===== src/rtl/writeback_stage.sv =====
// Final pipeline stage: merges ALU results and aligned/extended load data onto the register file write port.
// Latency: 1 cycle from ALU accept or from LD_DONE to rf_we; single outstanding load tracked.
// Backpressure: alu_ready drops in LD_DONE (load write wins); ld_issue_ready only in IDLE; clk_en=0 freezes everything.
module writeback_stage #(
  parameter int RV32E = 0
) (
  input  logic        clk,
  input  logic        rst,
  input  logic        clk_en,
  input  logic        alu_valid,
  output logic        alu_ready,
  input  logic [4:0]  alu_rd,
  input  logic [31:0] alu_data,
  input  logic        ld_issue_valid,
  output logic        ld_issue_ready,
  input  logic [4:0]  ld_rd,
  input  logic [2:0]  ld_funct3,
  input  logic [1:0]  ld_addr_lo,
  input  logic        mem_rvalid,
  input  logic [31:0] mem_rdata,
  input  logic [4:0]  dec_rs1_addr,
  input  logic [4:0]  dec_rs2_addr,
  output logic        load_hazard,
  output logic        rf_we,
  output logic [4:0]  rf_rd_addr,
  output logic [31:0] rf_data
);

  // RV32E has 16 registers, so only the low 4 address bits are meaningful.
  localparam int ADDRSIZE = (RV32E != 0) ? 4 : 5;

  typedef enum logic [1:0] {
    IDLE    = 2'd0,
    LD_WAIT = 2'd1,
    LD_DONE = 2'd2
  } state_t;

  state_t      state_q;
  state_t      state_d;
  logic [4:0]  ld_rd_q;
  logic [2:0]  ld_funct3_q;
  logic [1:0]  ld_addr_lo_q;
  logic [31:0] ld_buf;
  logic [31:0] ld_ext;
  logic        alu_fire;
  logic        ld_rd_nz;
  logic        alu_rd_nz;
  logic        rs1_hit;
  logic        rs2_hit;

  // Align the addressed byte/halfword to bit 0 and extend it per the load type.
  function automatic logic [31:0] load_extend(input logic [31:0] word,
                                              input logic [2:0]  funct3,
                                              input logic [1:0]  addr_lo);
    logic [31:0] byte_sh;
    logic [31:0] half_sh;
    byte_sh = word >> {addr_lo, 3'b000};
    half_sh = word >> {addr_lo[1], 4'b0000};
    case (funct3)
      3'b000:  return {{24{byte_sh[7]}}, byte_sh[7:0]};
      3'b001:  return {{16{half_sh[15]}}, half_sh[15:0]};
      3'b100:  return {24'h0, byte_sh[7:0]};
      3'b101:  return {16'h0, half_sh[15:0]};
      default: return word;
    endcase
  endfunction

  assign ld_ext    = load_extend(mem_rdata, ld_funct3_q, ld_addr_lo_q);
  assign ld_rd_nz  = |ld_rd_q[ADDRSIZE-1:0];
  assign alu_rd_nz = |alu_rd[ADDRSIZE-1:0];
  assign rs1_hit   = (dec_rs1_addr[ADDRSIZE-1:0] == ld_rd_q[ADDRSIZE-1:0]);
  assign rs2_hit   = (dec_rs2_addr[ADDRSIZE-1:0] == ld_rd_q[ADDRSIZE-1:0]);
  assign alu_fire  = alu_valid && alu_ready;

  // Load tracker next state plus handshake and hazard outputs.
  always_comb begin
    state_d        = state_q;
    ld_issue_ready = 1'b0;
    alu_ready      = 1'b1;
    load_hazard    = 1'b0;
    case (state_q)
      IDLE: begin
        ld_issue_ready = 1'b1;
        if (ld_issue_valid) state_d = LD_WAIT;
      end
      LD_WAIT: begin
        load_hazard = ld_rd_nz && (rs1_hit || rs2_hit);
        if (mem_rvalid) state_d = LD_DONE;
      end
      LD_DONE: begin
        alu_ready   = 1'b0;
        load_hazard = ld_rd_nz && (rs1_hit || rs2_hit);
        state_d     = IDLE;
      end
      default: state_d = IDLE;
    endcase
  end

  // State register and load context capture; reset abandons any outstanding load.
  always_ff @(posedge clk) begin
    if (rst) begin
      state_q      <= IDLE;
      ld_rd_q      <= 5'd0;
      ld_funct3_q  <= 3'd0;
      ld_addr_lo_q <= 2'd0;
      ld_buf       <= 32'd0;
    end else if (clk_en) begin
      state_q <= state_d;
      if (state_q == IDLE && ld_issue_valid) begin
        ld_rd_q      <= ld_rd;
        ld_funct3_q  <= ld_funct3;
        ld_addr_lo_q <= ld_addr_lo;
      end
      if (state_q == LD_WAIT && mem_rvalid) begin
        ld_buf <= ld_ext;
      end
    end
  end

  // Register file write port: load write has priority, x0 writes are consumed but suppressed.
  always_ff @(posedge clk) begin
    if (rst) begin
      rf_we      <= 1'b0;
      rf_rd_addr <= 5'd0;
      rf_data    <= 32'd0;
    end else if (clk_en) begin
      if (state_q == LD_DONE) begin
        rf_we <= ld_rd_nz;
        if (ld_rd_nz) begin
          rf_rd_addr <= ld_rd_q;
          rf_data    <= ld_buf;
        end
      end else if (alu_fire) begin
        rf_we <= alu_rd_nz;
        if (alu_rd_nz) begin
          rf_rd_addr <= alu_rd;
          rf_data    <= alu_data;
        end
      end else begin
        rf_we <= 1'b0;
      end
    end
  end

endmodule


===== config.mk =====
export PLATFORM = ihp-sg13g2
export DESIGN_NAME = writeback_stage
export DESIGN_NICKNAME = d
export VERILOG_FILES = /design/src/rtl/writeback_stage.sv
export SDC_FILE = /design/constraint.sdc
export NUM_CORES = 1
export LEC_CHECK = 0
export ABC_CLOCK_PERIOD_IN_PS = 2600
export BUFFER_PORTS_ARGS = -buffer_cell sg13g2_buf_4
export CORE_MARGIN = 24
export CORE_UTILIZATION = 34
export DETAILED_ROUTE_END_ITERATION = 12
export HOLD_SLACK_MARGIN = 0.1
export PLACE_DENSITY_LB_ADDON = 0.25
export SKIP_LAST_GASP = 1
export SLEW_MARGIN = 20
export SYNTH_ARGS = -nofsm -noshare
export SYNTH_HDL_FRONTEND = slang
export SYNTH_SLANG_ARGS = --single-unit

===== constraint.sdc =====
create_clock -name clk -period 2.6 [get_ports clk]
set_input_delay 0 -clock clk [delete_from_list [all_inputs] [get_ports clk]]
set_output_delay 0 -clock clk [all_outputs]
set_load 0.005 [all_outputs]

* Yosys cells after proc, flatten, opt, wreduce, memory -nomap -nowiden
Index checks and enable logic that the tools add are counted.
Widths: inputs -> output; s select.
** Word-level totals
- Bits in registers :: 82
- Latch bits :: 0
- Memory bits (writable) :: 0
- Bits in read-only memories :: 0
- Input port bits :: 95
- Output and inout port bits :: 41
- Logic and storage cells :: 53
- Memories :: 0
** Operators by class
- Add/subtract/negate cells :: 0
- Multiply operators :: 0
- Divide/modulo/power cells :: 0
- Magnitude comparators :: 0
- Eq/ne operators :: 10
- Shifts and indexed selects :: 2
- Multiplexer cells :: 17
- Bitwise gates (word level) :: 0
- Reductions and logical operators :: 16
** Operators with widths (count)
- $mux 32 :: 4
- $pmux 32 s4 :: 1
- $shr 32x5->16 :: 1
- $shr 32x5->8 :: 1
- $mux 5 :: 4
- $eq 5x5->1 :: 2
- $reduce_or 5->1 :: 2
- $eq 3x3->1 const B :: 2
- $ne 2x2->1 const B :: 3
- $mux 1 :: 5
- $logic_and 1x1->1 :: 4
- $mux 2 :: 2
- $pmux 2 s2 :: 1
- $reduce_and 2->1 :: 2
- $reduce_and 4->1 :: 1
- $reduce_bool 2->1 :: 2
- $eq 3x1->1 const B :: 1
- $logic_not 3->1 :: 1
- $reduce_and 3->1 :: 1
- $eq 2x1->1 const B :: 1
- $eq 2x2->1 const B :: 1
- $logic_not 2->1 :: 1
- $reduce_or 2->1 :: 1
- $logic_or 1x1->1 :: 1

* Logic depth before layout (Yosys ltp)
- Word-level depth :: 5
- Mapped depth :: 8
- Mapped depth without buffers :: 4

* Worst setup path before layout
OpenSTA, ideal clock, no wires.
- Path kind :: register -> register
- Start :: register ld_rd_q[2]
- End :: register rf_data[17]
- Setup time :: 138 ps
- Arrival :: 896 ps
- Required time :: 2462 ps
- Setup slack :: 1565 ps
- Cell stages (with the launch flop) :: 7
- Buffers on the path :: 2
- Period minus slack after synthesis :: 1035 ps
- Path through :: dfrbpq_1 > nor4_2 > a21oi_2 > or2_1 > buf_4 > buf_2 > a221oi_1
** Between the ends
- Longest elaborated chain between the ends :: 3
** Ends and longest elaborated chain
- from (decl) :: RTL line 40 : logic [4:0] ld_rd_q;
- from (signal assigned) :: RTL line 110 : ld_rd_q <= ld_rd;
- $reduce_or 5->1 :: RTL line 69 : assign ld_rd_nz = |ld_rd_q[ADDRSIZE-1:0];
- $ne 2x2->1 (no line)
- $reduce_and 4->1 (no line)
- to (signal assigned) :: RTL line 131 : rf_data <= ld_buf;
- to (signal assigned) :: RTL line 137 : rf_data <= alu_data;
- to (decl) :: RTL line 26 : output logic [31:0] rf_data
Every way passes these cells.
A chain may end at the register's enable or synchronous reset.

* Worst setup path after layout
- Start :: register state_q[0]
- End :: register rf_data[26]
** Between the ends
- Longest elaborated chain between the ends :: 5
- Elaborated cells between the ends (all ways) :: 8
- Classes of those cells :: eq/ne (2); mux (2); reduce/logical (4)
** Ends and longest elaborated chain
- from (decl) :: RTL line 38 : state_t state_q;
- from (signal assigned) :: RTL line 108 : state_q <= state_d;
- $eq 2x2->1 * :: RTL line 81, 127
- $mux 1 :: RTL line 81 : case (state_q)
- $logic_and 1x1->1 :: RTL line 73 : assign alu_fire = alu_valid && alu_ready;
- $reduce_bool 2->1 (no line)
- $reduce_and 4->1 (no line)
Every way passes the cells marked *; elsewhere a longest branch is shown, timed or not.

==> results <==
- Sequential cells burn 49.6% of the power.
- The launch point of the worst path is state_q[0].
- After legalization and detailed placement, the total HPWL measured 19800 um.
- The launch point of the worst reg-to-reg path is state_q[0].
- The number of global-route vias before repair is 5521.
- After synthesis, the cell types taking the most area are sg13g2_dfrbpq_1 (43%), sg13g2_mux2_1 (9.1%), sg13g2_a221oi_1 (8.9%).
- The endpoint identified for the worst register-to-register timing path is rf_data[26].
- The overall die width is 214 um.
- The leakage power figure is 912 nW.
- The most used flip-flop cell after synthesis is sg13g2_dfrbpq_1.
- Counting flops and latches in the post-synthesis netlist gives 82.
- The post-layout instance count excluding filler cells is 926.
- The net count reported at finish is 1009.
- The area inside the core boundary is 0.0269 mm^2.
- The global routing stage identified its most utilized layer as Metal2.
- The critical path arrival is 2260 ps.
- The checks that failed: fanout limit.
- The total buffers and inverters traversed by the critical path is 4.
- The number of antenna diodes in the final layout is 0.
- At the later pin of the worst-skew pair, clock insertion delay measures 290 ps.
- The cell area after technology mapping is 0.00932 mm^2.
- The kind of cell with the highest combined delay along the critical path is buffers and inverters.
- The number of clock buffers inserted by TritonCTS is 17.
- STA classifies the critical path endpoint as a register.
- The total power per unit cell area is 260 mW/mm^2.
- The initial antenna violation count is 0.
- For this run, design rule violations remaining after detail routing come to 0.
- The number of well taps is 0.
- The number of max-slew violations in the final report came to 0.
- The signal on the critical path passes through nand2b_1, buf_1, buf_1, buf_1, mux2_1, nor2b_1, a221oi_1, dlygate4sd3_1.
- Pin placement for this block handled 136 I/O pins.
- The max-fanout violation count is 1.
- Global routing finished with a remaining overflow of 0.
- The global routing usage on Metal3 is 12.3%.
- In this run the worst setup path terminates at rf_data[26].
- The synthesized area divided by synthesized cell count is 16.2 um^2.
- Summing the sequential cell areas from Yosys gives 43.1% of the chip area.
- The worst reg-to-reg path cell count is 8.
- The weighted congestion reported at the end of routability-driven placement is 0.560.
- The most common cell in the synthesized netlist is sg13g2_dfrbpq_1.
- The cell repeated most along the worst path is sg13g2_buf_1.
- The reg2reg setup slack is 520 ps.
- The Metal2 layer wirelength in the final routing is 13100 um.
- In this run switching power makes up 17.9% of total power.
- The critical path launch point type is a register.
- Setup repair after global routing left no endpoint under its margin.
- The post-detailed-route wirelength per cell is 26.9 um.
- The final layout contains routed wiring with a total length of 24900 um.
- The post-cts resize count is 0.
- The depth of the critical timing path with buffers and inverters included is 8.
- The biggest fanout along the worst timing path is 8.
- The detailed-routing iteration count for the pre-antenna-repair pass is 4.
- In this run, the number of DRC markers left after iteration 0 of detailed routing was 261.
- The critical path is of the reg2reg type.
- Relative to the synthesized area, the layout overhead comes to 51.1%.
- The total via count after detailed routing is 5139.
- The starting density of the core is 34.6%.
- Combinational cells account for 13.1% of the total power.
- The data required time of the worst path is 2780 ps.
- On the final layout, the worst clock skew is 2.85 ps.
- The tightest slew margin relative to the limit is 87.5%.
- The largest net degree at the start of global routing is 17.
- For this run, the slowest stage of the critical path takes 400 ps.
- The die area is 0.0456 mm^2.
- The overall power after layout is 3.66 mW.
- The root cell of the clock tree is sg13g2_buf_8.
- The flow ran to the end, but the final reports show violations.
- The die height is 214 um.
- The pin slew with the least headroom to its limit is 312 ps.
- The maximum vdd ir drop is 20100 uV.
- The final hold violation count is 0.
- The total routing usage reported by global routing is 7.46%.
- The total of buffers placed on input and output ports is 135.
- The final critical path takes up 80.0% of the cycle.
- The buffer levels on the longest clock path is 2.
- The TritonCTS clock tree is done.
- After detailed routing, the number of vias per cell comes to 5.55.
- After clock tree synthesis, the clock-pin slew on the worst setup and hold paths is 30 ps.
- The count of unique library cells instantiated by Yosys is 31.
- Global routing used 0% of the available Metal4 tracks.
- The largest total area in the synthesized netlist belongs to sg13g2_dfrbpq_1.
- Cell internal power was estimated by the tool at 3.00 mW.
- Clock tree synthesis found a total of 82 sinks.
- The H-tree was split into 4 levels.
- The critical-path cell with the highest stage delay is sg13g2_dlygate4sd3_1.
- The count of maximum capacitance violations is 0.
- The first-pass GRT wire length is 38400 um.
- The class of the tightest hold or removal check is in2reg.
- By count the netlist is led by sg13g2_dfrbpq_1 (82), sg13g2_inv_1 (61), sg13g2_a221oi_1 (57).
- The routed length on Metal4 is 226 um.
- The final critical path time including I/O delays and setup is 2080 ps.
- The Metal3 wire length is 11500 um.
- The setup-violating endpoint count in the final report is 0.
- The Metal2 layer usage reported by global route is 18.1%.
- The total net switching power is 0.654 mW.
- The proportion of netlist area held by the largest area contributor is 43.1%.
- The fraction of layout instances using a drive strength above 1 is 17.1%.
- Summed over all failing endpoints, the final setup total negative slack is 0 ps.
- The number of placement rows is 43.
- In the synthesized netlist, the number of instances is 575.
- The achievable clock frequency is 481 MHz.
- The Yosys warning count is 1.
- Once placement completed, the tool counted placed cells totaling 800.
- In this run the remaining antenna-violating nets after routing total 0.
- The power share of the clock group is 37.3%.
how the worst min path moves through the flow:
stage	slack, ps	depth (start not counted)	startpoint	to
2_1_floorplan	110	2	ld_addr_lo[0]	ld_addr_lo_q[0]
3_3_place_gp	150	2	rst	rf_data[26]
3_5_place_dp	150	2	rst	rf_data[26]
4_1_cts	120	5	mem_rdata[30]	ld_buf[14]
5_1_grt	140	5	mem_rdata[30]	ld_buf[14]
6_report	120	5	mem_rdata[30]	ld_buf[14]
per-layer routing:
metal	vias up	share of wire, %
Metal5	-	0
Metal3	67	46
Metal2	2374	53
Metal1	2698	-
Metal4	0	0.91
tightest hold or removal path, delay by kind of cell:
family,cells,cell delay [ps]
AND/OR/NAND/NOR,1,40
buffers and inverters,1,60
AO/OA/AOI/OAI,3,280
stage by stage:
step	hold WS, ps	setup slack (ps)	utilization [%]	instance area (um^2)
final	124	521	52.4	14100
after global routing	137	399	52.4	14100
after floorplan	106	1570	-	9910
after detailed placement	155	918	43.5	11700
after CTS	119	544	52.4	14100
after global placement	151	981	43.5	11700
final cells by class:
type | count | area, um^2
Fill cell | 1510 | 12800
Multi-Input combinational cell | 371 | 4310
Sequential cell | 82 | 4020
Timing Repair Buffer | 299 | 4010
Clock buffer | 17 | 749
Tie cell | 82 | 595
Inverter | 61 | 332
Clock inverter | 14 | 76.2
cells in the final DEF, fill, tap and decap left out:
cell type	instances
sg13g2_a21o_1	10
sg13g2_a21oi_1	51
sg13g2_a21oi_2	3
sg13g2_a221oi_1	57
sg13g2_a22oi_1	13
sg13g2_and2_1	18
sg13g2_and3_1	1
sg13g2_buf_1	69
sg13g2_buf_16	16
sg13g2_buf_4	135
sg13g2_buf_8	1
sg13g2_dfrbpq_1	82
sg13g2_dlygate4sd3_1	95
sg13g2_inv_1	75
sg13g2_mux2_1	47
sg13g2_mux4_1	1
sg13g2_nand2_1	29
sg13g2_nand2_2	1
sg13g2_nand2b_1	11
sg13g2_nand3_1	6
sg13g2_nor2_1	4
sg13g2_nor2_2	1
sg13g2_nor2b_1	48
sg13g2_nor3_1	18
sg13g2_nor4_1	16
sg13g2_nor4_2	1
sg13g2_o21ai_1	8
sg13g2_or2_1	1
sg13g2_or3_1	15
sg13g2_tiehi	82
sg13g2_xnor2_1	5
sg13g2_xor2_1	6
logic make-up after synthesis:
| kind of cell | synth area share, % |
|---|---|
| AND/OR/NAND/NOR | 17.0 |
| flip-flops | 43.1 |
| XOR/XNOR | 1.71 |
| multiplexers | 9.55 |
| other | 0.0778 |
| AO/OA/AOI/OAI | 18.0 |
| buffers and inverters | 10.6 |
timing repair:
action	CTS	global route
setup endpoints to repair	0	0
setup buffers	0	0
hold buffers	95	0
hold endpoints to repair	81	0
sequential cells by signal, indices dropped and copies added (netlist names):
| register | flops |
|---|---|
| ld_rd_q | 5 |
| ld_buf | 32 |
| rf_data | 32 |
| ld_funct3_q | 3 |
| state_q | 2 |
| ld_addr_lo_q | 2 |
| rf_rd_addr | 5 |
| rf_we | 1 |
power groups by stage:
stage | Sequential [mW] | Combinational [mW] | Clock (mW)
6_report | 1.81 | 0.481 | 1.36
5_1_grt | 1.82 | 0.527 | 1.44
4_1_cts | 1.82 | 0.478 | 1.38
3_5_place_dp | 1.83 | 0.388 | 0
3_3_place_gp | 1.83 | 0.384 | 0
2_1_floorplan | 1.82 | 0.214 | 0
No activity file was read; power rests on OpenSTA's default activity.
